$ cat config.mk
export PLATFORM = ihp-sg13g2
export DESIGN_NAME = cpu_ctrl
export DESIGN_NICKNAME = d
export VERILOG_FILES = /design/src/rtl/cpu_pkg.sv /design/src/rtl/cpu_decode.sv /design/src/rtl/cpu_ctrl.sv
export SDC_FILE = /design/constraint.sdc
export NUM_CORES = 1
export LEC_CHECK = 0
export BUFFER_PORTS_ARGS = -buffer_cell sg13g2_buf_4
export CORE_MARGIN = 20
export CORE_UTILIZATION = 54
export CTS_BUF_LIST = sg13g2_buf_8
export DETAILED_ROUTE_END_ITERATION = 10
export HOLD_SLACK_MARGIN = 0.06
export PLACE_DENSITY = 0.86
export SYNTH_ARGS = -nofsm -noshare
export SYNTH_HDL_FRONTEND = slang
export SYNTH_SLANG_ARGS = --single-unit
$ cat constraint.sdc
create_clock -name clk -period 2.35 [get_ports clk]
set_input_delay 0.5875 -clock clk [delete_from_list [all_inputs] [get_ports clk]]
set_output_delay 0.5875 -clock clk [all_outputs]
set_load 0.01 [all_outputs]
$ cat src/rtl/cpu_pkg.sv
// Shared opcode, ALU select, FSM state and control-word definitions for the
// 8-bit CPU control unit.
package cpu_pkg;

  localparam int FIELD_W = 4;
  localparam int REG_W   = 3;

  localparam logic [3:0] OP_ADD  = 4'h0;
  localparam logic [3:0] OP_ADDI = 4'h1;
  localparam logic [3:0] OP_AND  = 4'h2;
  localparam logic [3:0] OP_OR   = 4'h3;
  localparam logic [3:0] OP_MULT = 4'h4;
  localparam logic [3:0] OP_DISP = 4'h5;
  localparam logic [3:0] OP_STUR = 4'h6;
  localparam logic [3:0] OP_LDUR = 4'h7;
  localparam logic [3:0] OP_HALT = 4'h9;

  localparam logic [1:0] ALU_ADD  = 2'b00;
  localparam logic [1:0] ALU_MULT = 2'b01;
  localparam logic [1:0] ALU_AND  = 2'b10;
  localparam logic [1:0] ALU_OR   = 2'b11;

  typedef logic [2:0] state_t;
  localparam state_t ST_FETCH  = 3'd0;
  localparam state_t ST_DECODE = 3'd1;
  localparam state_t ST_EXEC   = 3'd2;
  localparam state_t ST_MEM    = 3'd3;
  localparam state_t ST_WB     = 3'd4;
  localparam state_t ST_DISP   = 3'd5;
  localparam state_t ST_HALT   = 3'd6;

  // Instruction class; exactly one is_* bit is set when legal is high.
  typedef struct packed {
    logic legal;
    logic is_alu;
    logic is_stur;
    logic is_ldur;
    logic is_disp;
    logic is_halt;
  } kind_t;

  typedef struct packed {
    kind_t              kind;
    logic [1:0]         alu_sel;
    logic               b_imm;
    logic               a_zero;
    logic [REG_W-1:0]   ra;
    logic [REG_W-1:0]   rb;
    logic [REG_W-1:0]   wa;
    logic [FIELD_W-1:0] maddr;
  } ctrl_word_t;

endpackage

$ cat src/rtl/cpu_decode.sv
// Combinational instruction decode: legality check and per-opcode control word.
// Illegal instructions produce an all-zero control word so selects stay quiet.
module cpu_decode
  import cpu_pkg::*;
(
  input  logic [15:0] ir,
  output ctrl_word_t  cw
);

  logic [3:0] op, rd, rn, rm;

  assign op = ir[15:12];
  assign rd = ir[11:8];
  assign rn = ir[7:4];
  assign rm = ir[3:0];

  // Per-opcode control word; only fields used as register indices are checked.
  always_comb begin
    cw = '0;
    case (op)
      OP_ADD, OP_AND, OP_OR, OP_MULT: begin
        cw.kind.is_alu = 1'b1;
        cw.kind.legal  = !(rd[3] | rn[3] | rm[3]);
        cw.alu_sel     = (op == OP_MULT) ? ALU_MULT :
                         (op == OP_AND)  ? ALU_AND  :
                         (op == OP_OR)   ? ALU_OR   : ALU_ADD;
        cw.ra          = rn[2:0];
        cw.rb          = rm[2:0];
        cw.wa          = rd[2:0];
      end
      OP_ADDI: begin
        cw.kind.is_alu = 1'b1;
        cw.kind.legal  = !(rd[3] | rn[3]);
        cw.alu_sel     = ALU_ADD;
        cw.b_imm       = 1'b1;
        cw.ra          = rn[2:0];
        cw.wa          = rd[2:0];
      end
      OP_DISP: begin
        cw.kind.is_disp = 1'b1;
        cw.kind.legal   = 1'b1;
      end
      OP_STUR: begin
        // Store passes Rx[Rn] through the ALU as 0 + B.
        cw.kind.is_stur = 1'b1;
        cw.kind.legal   = !rn[3];
        cw.alu_sel      = ALU_ADD;
        cw.a_zero       = 1'b1;
        cw.rb           = rn[2:0];
        cw.maddr        = rd;
      end
      OP_LDUR: begin
        cw.kind.is_ldur = 1'b1;
        cw.kind.legal   = !rn[3];
        cw.wa           = rn[2:0];
        cw.maddr        = rd;
      end
      OP_HALT: begin
        cw.kind.is_halt = 1'b1;
        cw.kind.legal   = 1'b1;
      end
      default: cw = '0;
    endcase
    if (!cw.kind.legal) cw = '0;
  end

endmodule

$ cat src/rtl/cpu_ctrl.sv
// Multi-cycle control unit: fetch, decode and per-instruction sequencing of the
// ALU, bus mux, register file and data memory. All outputs are registered from
// the next state and next instruction word so they change only on clk.
module cpu_ctrl
  import cpu_pkg::*;
#(
  parameter int PC_W  = 4,
  parameter int RET_W = 8
) (
  input  logic             clk,
  input  logic             rst,
  input  logic             run,
  input  logic [15:0]      imem_rd,
  output logic [PC_W-1:0]  pc,
  output logic [15:0]      ir,
  output logic [1:0]       alu_sel,
  output logic             alu_mux,
  output logic             b_imm,
  output logic             a_zero,
  output logic [2:0]       rf_ra,
  output logic [2:0]       rf_rb,
  output logic [2:0]       rf_wa,
  output logic             rf_we,
  output logic [3:0]       dmem_addr,
  output logic             dmem_we,
  output logic             dmem_oe,
  output logic             disp_pulse,
  output logic             illegal,
  output logic             halted,
  output logic [RET_W-1:0] retired
);

  state_t     state, nxt_state;
  logic [15:0] nxt_ir;
  ctrl_word_t cw_nxt;
  kind_t      kind_q;
  logic       retire;

  cpu_decode u_decode (
    .ir (nxt_ir),
    .cw (cw_nxt)
  );

  // Next state and next instruction word.
  always_comb begin
    nxt_state = state;
    nxt_ir    = ir;
    case (state)
      ST_FETCH: begin
        if (run) begin
          nxt_ir    = imem_rd;
          nxt_state = ST_DECODE;
        end
      end
      ST_DECODE: begin
        if (!kind_q.legal)                        nxt_state = ST_FETCH;
        else if (kind_q.is_alu || kind_q.is_stur) nxt_state = ST_EXEC;
        else if (kind_q.is_ldur)                  nxt_state = ST_MEM;
        else if (kind_q.is_disp)                  nxt_state = ST_DISP;
        else                                      nxt_state = ST_HALT;
      end
      ST_EXEC:  nxt_state = kind_q.is_alu ? ST_WB : ST_MEM;
      ST_MEM:   nxt_state = kind_q.is_stur ? ST_FETCH : ST_WB;
      ST_WB:    nxt_state = ST_FETCH;
      ST_DISP:  nxt_state = ST_FETCH;
      ST_HALT:  nxt_state = ST_HALT;
      default:  nxt_state = ST_FETCH;
    endcase
  end

  // Last cycle of a legal instruction; HALT counts as it enters its state.
  assign retire = (state == ST_WB) || (state == ST_DISP) ||
                  (state == ST_MEM && kind_q.is_stur) ||
                  (state == ST_DECODE && kind_q.legal && kind_q.is_halt);

  // State, counters and Moore outputs registered from the next state.
  always_ff @(posedge clk or posedge rst) begin
    if (rst) begin
      state      <= ST_FETCH;
      ir         <= '0;
      kind_q     <= '0;
      pc         <= '0;
      retired    <= '0;
      alu_sel    <= '0;
      b_imm      <= 1'b0;
      a_zero     <= 1'b0;
      rf_ra      <= '0;
      rf_rb      <= '0;
      rf_wa      <= '0;
      dmem_addr  <= '0;
      alu_mux    <= 1'b0;
      rf_we      <= 1'b0;
      dmem_we    <= 1'b0;
      dmem_oe    <= 1'b0;
      disp_pulse <= 1'b0;
      illegal    <= 1'b0;
      halted     <= 1'b0;
    end else begin
      state   <= nxt_state;
      ir      <= nxt_ir;
      kind_q  <= cw_nxt.kind;
      if (state == ST_FETCH && run) pc <= pc + PC_W'(1);
      if (retire) retired <= retired + RET_W'(1);
      alu_sel    <= cw_nxt.alu_sel;
      b_imm      <= cw_nxt.b_imm;
      a_zero     <= cw_nxt.a_zero;
      rf_ra      <= cw_nxt.ra;
      rf_rb      <= cw_nxt.rb;
      rf_wa      <= cw_nxt.wa;
      dmem_addr  <= cw_nxt.maddr;
      alu_mux    <= (nxt_state == ST_EXEC) ||
                    (nxt_state == ST_MEM && cw_nxt.kind.is_stur) ||
                    (nxt_state == ST_WB && cw_nxt.kind.is_alu);
      rf_we      <= (nxt_state == ST_WB);
      dmem_we    <= (nxt_state == ST_MEM && cw_nxt.kind.is_stur);
      dmem_oe    <= (nxt_state == ST_MEM || nxt_state == ST_WB) && cw_nxt.kind.is_ldur;
      disp_pulse <= (nxt_state == ST_DISP);
      illegal    <= (nxt_state == ST_DECODE) && !cw_nxt.kind.legal;
      halted     <= (nxt_state == ST_HALT);
    end
  end

endmodule

==> results of run 1 <==
where the power goes:
group / total, uW / internal, uW / switching (uW)
logic: 988 / 545 / 443
registers: 2010 / 1840 / 165
clock network: 812 / 529 / 283
routing by layer:
layer   global-route usage, %  up-vias  part of all wire, %
Metal1                      -      992                    -
Metal2                   19.5      827                   57
Metal3                   10.4       49                   41
Metal4                      0        0                  2.1
Metal5                      0        -                    0
Yosys cell counts (all sizes together), types with 7 or more instances:
master and n:
dfrbpq 60, and2 21, mux2 19, nand3 12, nor2b 11, inv 10, nand2 10, xnor2 10
a21oi 9, a22oi 7, buf 7, o21ai 7
logic make-up (layout without fill, tap and decap cells):
kind of cell	Yosys count	after routing	synth area share, %
compound gates	26	26	5.54
xor+xnor	12	12	3.72
flops	60	60	62.8
simple gates	85	85	17.2
buf+inv	17	115	3.33
mux	19	19	7.40
flip-flops by register name (all words and copies together) (netlist names):
register and count:
rf_wa 3, pc 4, halted 1, disp_pulse 1, state 3, a_zero 1
dmem_addr 4, illegal 1, ir 16, kind_q 5, b_imm 1, alu_mux 1
alu_sel 2, retired 8, rf_ra 3, dmem_we 1, rf_rb 3, rf_we 1
dmem_oe 1
worst max-delay path, cell delays in order:
cell     delay [ns]
buf_4          0.06
nor2b_2        0.12
and2_1         0.21
buf_1          0.19
buf_1          0.20
mux2_1         0.24
nor4_1         0.15
final cells by class:
cell class,instances,area [um^2]
flip-flops and latches,60,2940
fillers,319,1930
multi-input cells,142,1590
repair buffers,84,1120
clock buffers,17,401
inverters,10,54.4
clock inverters,4,21.8
through the flow:
step / power [uW] / hold slack, ns / std cells / utilization, % / setup slack [ns]
after floorplan: 2520 / 0.286 / 219 / - / 0.502
after global placement: 2980 / 0.273 / 296 / 70.7 / 0.538
after detailed placement: 3010 / 0.284 / 296 / 70.7 / 0.472
after CTS: 3830 / 0.291 / 317 / 76.0 / 0.706
after global routing: 3970 / 0.311 / 317 / 76.0 / 0.612
final: 3810 / 0.287 / 317 / 76.0 / 0.671
worst paths after layout:
kind                       startpoint         end  slack, ns  depth (start not counted)
setup / recovery                  run  alu_sel[1]       0.67                          7
hold / removal             retired[7]  retired[7]       0.29                          1
setup reg to reg             state[1]  alu_sel[1]       0.88                          6
hold reg to reg            retired[7]  retired[7]       0.29                          1
max in group asynchronous         rst  retired[3]       1.21                          4
min in group asynchronous         rst   kind_q[4]       0.86                          3
==> reports/results.tsv, run 1 <==
metric	value	unit
count of warnings emitted by yosys	1	
Clock transition at path regs	0.02	ns
final worst-path cycle share	71.4	%
CTS H-tree depth	4	
CTS tree	built	
first-pass GRT wire length	13600	um
PostCTS Resize Cnt	0	
TritonCTS Buffers	17	
post-synth top area cell	dfrbpq_1	
Worst slew margin	90.4	%
Total GRT Usage	7.20	%
clock root buffer	buf_8	
Hold Crit Class	reg -> reg	
core area	8050	um^2
Netlist cell types	31	
Nets	334	
worst setup path category	in -> reg	
DRC errors left	0	
Starting Density	58.1	%
total of max-cap violations	0	
Design Area, Final	6120	um^2
Critical Path End Type	flip-flop	
most common cell after layout, fill and taps aside	buf_4	
Mapped Avg Cell Area	21.4	um^2
Metal2 wire length	5110	um
Die H	133	um
largest net degree at the start of global routing	17	
Final Skew	0.00411	ns
clock sink count	60	
most frequent cells in the layout	70 x buf_4, 60 x dfrbpq_1, 20 x and2_1, 18 x mux2_1, 17 x buf_8	
P&R area growth vs syn	30.7	%
ys flop type	dfrbpq_1	
Post-Syn Instances	219	
Iter 0 DRT Violations	119	
GP Congestion	0.529	
critical-path maximum fanout	7	
setup violators final	0	
Die W	133	um
final WL	8950	um
Metal4 wire len	192	um
share of layout cells above drive strength 1	30.0	%
DP HPWL	7070	um
max-fanout violation count	1	
vias in the first global route	1948	
initial antenna violation count	0	
vias	1868	
GRT overflow	0	
Setup Fix Bufs, Post-CTS	0	
Ports	71	
n_diodes	0	
RSZ-0062 raised after global routing	no	
status	complete, but fails checks	
number of tapcells	0	
synth top area cells	dfrbpq_1 63%, mux2_1 7.0%, and2_1 3.9%, xnor2_1 3.1%, nand3_1 2.3%	
Worst Tran Pin Value	0.240	ns
Metal3 wire len	3650	um
area post-placement	5700	um^2
Critical Path RT	2.43	ns
FP Rows	23	
Seq cells post-synth	60	
drt pass-1 iters	4	
Total Die Area	17700	um^2
Net Count, Synth	238	
final hold vios	0	
Port Buffers	70	
synthesized area	4680	um^2
wire length per cell	28.2	um
post-layout min period	1.68	ns
sequential share of the synthesized area	62.8	%
Worst setup SP type	input pin	
static leakage power	0.177	uW
Yosys top cell area share	62.8	%
maximum vdd drop	0.00897	V
Peak Freq	596	MHz
violated checks	fanout limit	
worst-skew pair later-pin latency	0.22	ns
final slew viol count	0	
Longest Clk Path Bufs	2	
hold-fix buffers at CTS	0	
PD cells	622	nW/um^2
setup TNS	0	ns
Worst EP arrival	1.75	ns
routed vias/inst	5.89	
Routed Antenna Nets	0	
Note: power is estimated with default switching activity, not from simulation.
==> inputs of run 2 (changes only) <==
--- a/config.mk
+++ b/config.mk
@@ -5,13 +5,14 @@
 export SDC_FILE = /design/constraint.sdc
 export NUM_CORES = 1
 export LEC_CHECK = 0
+export ABC_AREA = 1
 export BUFFER_PORTS_ARGS = -buffer_cell sg13g2_buf_4
 export CORE_MARGIN = 20
 export CORE_UTILIZATION = 54
 export CTS_BUF_LIST = sg13g2_buf_8
 export DETAILED_ROUTE_END_ITERATION = 10
 export HOLD_SLACK_MARGIN = 0.06
-export PLACE_DENSITY = 0.86
+export PLACE_DENSITY = 0.87
 export SYNTH_ARGS = -nofsm -noshare
 export SYNTH_HDL_FRONTEND = slang
 export SYNTH_SLANG_ARGS = --single-unit
==> constraint.sdc (replaced) <==
create_clock -name clk -period 1.7 [get_ports clk]
set_input_delay 0.425 -clock clk [delete_from_list [all_inputs] [get_ports clk]]
set_output_delay 0.425 -clock clk [all_outputs]
set_load 0.01 [all_outputs]
==> reports/results.tsv, run 2 <==
metric	value	unit	change
final slew viol count	0		unchanged
CTS H-tree depth	4		unchanged
Post-Syn Instances	231		+5.5%
synthesized area	4460	um^2	-4.7%
area post-placement	5640	um^2	-0.92%
top cells by instance count after synthesis	60 x dfrbpq_1, 44 x nand2_1, 25 x inv_1		
share of layout cells above drive strength 1	29.2	%	-0.78 points
wire length per cell	24.6	um	-13%
clock sink count	60		unchanged
pre-CTS WS	0.0351	ns	-0.436 ns
Ports	71		unchanged
number of tapcells	0		unchanged
critical-path maximum fanout	7		unchanged
Worst Tran Pin Value	0.253	ns	+0.0124 ns
final hold vios	0		unchanged
Largest regs	ir x16, retired x8, kind_q x5		
final WL	8510	um	-4.9%
Worst setup SP type	flip-flop		
sequential share of the synthesized area	65.9	%	+3.1 points
Yosys top cell area share	65.9	%	+3.1 points
Worst EP arrival	1.57	ns	-0.18 ns
Routed Antenna Nets	0		unchanged
r2r setup slk	0.22	ns	-0.66 ns
static leakage power	0.165	uW	-6.5%
min-delay src	retired[7]		
status	complete, but fails checks		
post-synth top area cell	dfrbpq_1		
Final Util	77.3	%	+1.3 points
Worst slew margin	89.9	%	-0.50 points
DP HPWL	6670	um	-5.6%
Register Area	2940	um^2	unchanged
worst reg-to-reg path cell count	10		+4
fillers	316		-0.94%
PD cells	914	nW/um^2	+47%
count of warnings emitted by yosys	1		unchanged
RSZ-0062 raised after global routing	no		
worst setup margin	0.218	ns	-0.453 ns
setup violators final	0		unchanged
Die W	131	um	-1.7%
Critical Path End Type	flip-flop		
post-layout min period	1.48	ns	
maximum vdd drop	0.00975	V	+8.7%
Seq cells post-synth	60		unchanged
total of max-cap violations	0		unchanged
Total Die Area	17100	um^2	-3.3%
max-fanout violation count	1		unchanged
clock root buffer	buf_8		
initial antenna violation count	0		unchanged
worst hold path depth	1		unchanged
TritonCTS Buffers	17		unchanged
Metal2 wire length	4960	um	-3.0%
Total GRT Usage	7.31	%	+0.11 points
vias in the first global route	2031		+4.3%
FP Rows	23		unchanged
core area	7890	um^2	-2.1%
n_diodes	0		unchanged
Net Count, Synth	250		+5.0%
ys flop type	dfrbpq_1		
worst-skew pair later-pin latency	0.22	ns	about the same
crit path from	state[2]		
first-pass GRT wire length	13500	um	-0.58%
Worst Hold Slack	0.284	ns	-0.00295 ns
drt pass-1 iters	4		unchanged
violated checks	fanout limit		
Netlist cell types	21		-32%
Metal4 wire len	138	um	-28%
Metal3 wire len	3420	um	-6.3%
final worst-path cycle share	87.2	%	
Longest Clk Path Bufs	2		unchanged
vias	1906		+2.0%
Final Skew	0.00593	ns	+0.00182 ns
GRT overflow	0		unchanged
hold-fix buffers at CTS	0		unchanged
CTS tree	built		
largest net degree at the start of global routing	17		unchanged
worst setup path category	reg -> reg		
Nets	363		+8.7%
synth top area cells	dfrbpq_1 66%, nand2_1 7.2%, mux2_1 3.7%, nor2b_1 3.5%, nand3_1 3.3%		
P&R area growth vs syn	36.7	%	
Largest Register	ir		
routed vias/inst	5.51		-6.5%
Mapped Avg Cell Area	19.3	um^2	-9.6%
top-count cell post-synth	dfrbpq_1		
Clock transition at path regs	0.03	ns	about the same
most common cell after layout, fill and taps aside	buf_4		
most frequent cells in the layout	70 x buf_4, 60 x dfrbpq_1, 44 x nand2_1, 29 x inv_1, 20 x buf_1		
DRC errors left	0		unchanged
setup TNS	0	ns	unchanged
Crit Reg-Reg Startpoint	state[2]		
Port Buffers	70		unchanged
Critical Path RT	1.78	ns	-0.65 ns
Starting Density	56.6	%	-1.6 points
GP Congestion	0.517		-2.2%
area of the multi-input gates	1360	um^2	-15%
Die H	131	um	-1.7%
Hold Crit Class	reg -> reg		
Peak Freq	675	MHz	
max FFs per register	16		unchanged
Design Area, Final	6100	um^2	-0.36%
Iter 0 DRT Violations	141		+18%
==> run 2: final timing paths <==
check	end
max	illegal
min	retired[7]
max reg2reg	illegal
min reg2reg	retired[7]
max in group asynchronous	halted
min in group asynchronous	retired[7]
==> run 2: area by class of cell <==
class	instances	area share (%)
timing repair buffer	96	20.4
sequential	60	48.2
inverter	25	2.23
multi-input combinational	144	22.2
clock buffer	17	6.58
clock inverter	4	0.357
==> run 2: cells by family after synthesis <==
kind of cell / after synthesis / synth area share, %
flip-flops: 60 / 65.9
XOR/XNOR: 8 / 2.60
buffers and inverters: 27 / 3.74
AO/OA/AOI/OAI: 12 / 2.56
AND/OR/NAND/NOR: 115 / 21.6
multiplexers: 9 / 3.66
==> run 2: worst max-delay path, stage by stage, from the launching register on <==
cell and delay [ns]:
dfrbpq_1 0.23, nor2_2 0.14, nand2_2 0.14, buf_8 0.12, nand2b_1 0.05, nor2b_1 0.16
buf_1 0.13, nor2_1 0.05, nand2_1 0.05, nand3_1 0.15, nor3_1 0.13
==> run 2: report_power, final <==
part	total (uW)	switching [uW]	internal, uW
registers	2800	200	2600
logic	1650	803	850
clock network	1120	385	731
total	5570	1390	4190
==> run 2: layer usage <==
layer	global-route usage (%)	vias to the layer above	share of wire, %
Metal5	0	-	0
Metal4	0	0	1.6
Metal3	10.5	39	40
Metal2	20.0	854	58
Metal1	-	1013	-
==> run 2: repair_timing <==
action                     CTS  global route
gates resized for setup      0             0
setup endpoints to repair    0             2
setup buffers                0             4
==> run 2: through the flow <==
stage               total power [uW]  cells
floorplan                       3600    231
global placement                4390    321
detailed placement              4440    321
CTS                             5580    342
global route                    5850    346
finish                          5570    346
==> inputs of run 3 (changes only) <==
--- a/config.mk
+++ b/config.mk
@@ -7,6 +7,7 @@
 export LEC_CHECK = 0
 export ABC_AREA = 1
 export BUFFER_PORTS_ARGS = -buffer_cell sg13g2_buf_4
+export CORE_ASPECT_RATIO = 1.2
 export CORE_MARGIN = 20
 export CORE_UTILIZATION = 54
 export CTS_BUF_LIST = sg13g2_buf_8
==> constraint.sdc (replaced) <==
create_clock -name clk -period 1.4 [get_ports clk]
set_input_delay 0.35 -clock clk [delete_from_list [all_inputs] [get_ports clk]]
set_output_delay 0.35 -clock clk [all_outputs]
set_load 0.01 [all_outputs]
==> reports/results.tsv, run 3 (synthesis results as in run 2) <==
metric	value	unit	change
final WL	9700	um	+14%
routed vias/inst	5.41		-1.8%
clock sink count	60		unchanged
GP Congestion	0.528		+2.1%
Nets	388		+6.9%
FP Rows	25		+8.7%
CP top delay family	buffers and inverters		
worst setup path category	in -> reg		
vias	2006		+5.2%
number of tapcells	0		unchanged
core area	7800	um^2	-1.1%
Starting Density	57.2	%	+0.62 points
worst-skew pair later-pin latency	0.22	ns	about the same
final hold vios	0		unchanged
Peak Freq	698	MHz	
most frequent cells in the layout	70 x buf_4, 58 x dfrbpq_1, 39 x buf_1, 37 x nand2_1, 27 x inv_1		
Total Die Area	17200	um^2	+0.18%
share of layout cells above drive strength 1	34.0	%	+4.8 points
TritonCTS Buffers	17		unchanged
vias in the first global route	1993		-1.9%
first-pass GRT wire length	14400	um	+6.7%
most common cell after layout, fill and taps aside	buf_4		
max-fanout violation count	1		unchanged
Worst EP arrival	1.51	ns	-0.06 ns
critical-path maximum fanout	7		unchanged
setup violators final	1		+1
Top cell by count, worst path	nand2_2		
violated checks	fanout limit, setup timing		
Total GRT Usage	7.90	%	+0.59 points
Worst Tran Pin Value	0.228	ns	-0.0250 ns
Port Buffers	70		unchanged
P&R area growth vs syn	43.0	%	
DP HPWL	7030	um	+5.4%
Final Skew	0.00498	ns	-0.000955 ns
DRC errors left	0		unchanged
CTS H-tree depth	4		unchanged
Die W	123	um	-6.1%
hold-fix buffers at CTS	0		unchanged
n_diodes	0		unchanged
GRT overflow	0		unchanged
RSZ-0062 raised after global routing	yes		
Hold Crit Class	reg -> reg		
Clock transition at path regs	0.03	ns	about the same
static leakage power	0.149	uW	-10%
drt pass-1 iters	4		unchanged
Largest Register	ir		
maximum vdd drop	0.00742	V	-24%
PD cells	1110	nW/um^2	+21%
status	complete, but fails checks		
final worst-path cycle share	102	%	
largest net degree at the start of global routing	17		unchanged
Ports	71		unchanged
post-layout min period	1.43	ns	
Worst Hold Slack	0.281	ns	-0.00294 ns
CTS tree	built		
total of max-cap violations	0		unchanged
Worst slew margin	90.9	%	+1.0 points
critical-path cell list	buf_4 -> inv_8 -> nor2_2 -> nand2_2 -> buf_2 -> o21ai_1 -> buf_1 -> a21oi_2 -> nand2_2 -> nand2_2 -> buf_2 -> nor3_1		
Critical Path End Type	flip-flop		
Final Power	7060	uW	+27%
Die H	140	um	+6.6%
Longest Clk Path Bufs	2		unchanged
Iter 0 DRT Violations	153		+8.5%
CP max stage cell	o21ai_1		
slowest stage delay, CP	0.20	ns	-0.03 ns
Routed Antenna Nets	0		unchanged
final slew viol count	0		unchanged
max FFs per register	16		unchanged
wire length per cell	26.1	um	+6.2%
Worst setup SP type	input pin		
initial antenna violation count	0		unchanged
worst setup margin	-0.0319	ns	-0.250 ns
Critical path buffers and inverters	5		+3
Critical Path RT	1.48	ns	-0.30 ns
clock root buffer	buf_8		
Largest regs	ir x16, retired x8, kind_q x5		
[run 3: changes by cell type in the layout (fill, tap and decap cells not counted), moves of 4 or more]
cell,previous run,this run
buf_1,20,39
nor2_2,4,8
nand2_2,3,10
nor2_1,13,9
nand2_1,44,37
buf_2,4,9
[run 3: worst paths after layout]
check / from / endpoint / cells past startpoint / slack (ns)
min reg2reg: pc[3] / pc[3] / 1 / 0.28
min in group asynchronous: rst / ir[9] / 2 / 0.40
max in group asynchronous: rst / ir[7] / 4 / 0.61
min: pc[3] / pc[3] / 1 / 0.28
max: run / illegal / 12 / -0.03
max reg2reg: state[2] / illegal / 10 / -0.02
[run 3: metal layers]
metal   track usage [%]  vias to the layer above  routed length, um
Metal1                -                     1057                  -
Metal2             23.6                      893               5930
Metal3             9.87                       56               3420
Metal4            0.139                        0                339
Metal5                0                        -                  0
[run 3: power by group]
group          internal [uW]  switching [uW]
registers               3170             231
clock network            888             474
logic                   1170            1130
total                   5220            1840
[run 3: worst register-to-register path, stage delays in order, from the launching register on]
cell	delay, ns
dfrbpq_1	0.18
nor2_2	0.10
nand2_2	0.13
buf_2	0.12
o21ai_1	0.20
buf_1	0.14
a21oi_2	0.04
nand2_2	0.05
nand2_2	0.09
buf_2	0.12
nor3_1	0.10
[run 3: what timing repair did]
item                       in CTS  in global routing
pin swaps                       0                 13
setup buffers                   0                 10
setup endpoints to repair       2                 26
resized for setup               1                 22
[run 3: metrics by stage]
stage | instances | util [%] | setup WS, ns | setup TNS (ns) | instance area [um^2]
after floorplan | 231 | - | -0.00995 | -0.00995 | 4480
after global placement | 340 | 74.4 | -0.0908 | -0.680 | 5800
after detailed placement | 340 | 74.4 | -0.151 | -2.30 | 5800
after CTS | 361 | 79.8 | 0.0243 | 0 | 6230
after global routing | 371 | 81.8 | -0.136 | -0.476 | 6380
final | 371 | 81.8 | -0.0319 | -0.0319 | 6380
[run 3: cell type report]
cell class	instances	area [um^2]
clock inverters	4	21.8
fillers	294	1420
repair buffers	121	1450
inverters	25	151
flip-flops and latches	60	2940
clock buffers	17	401
multi-input cells	144	1410
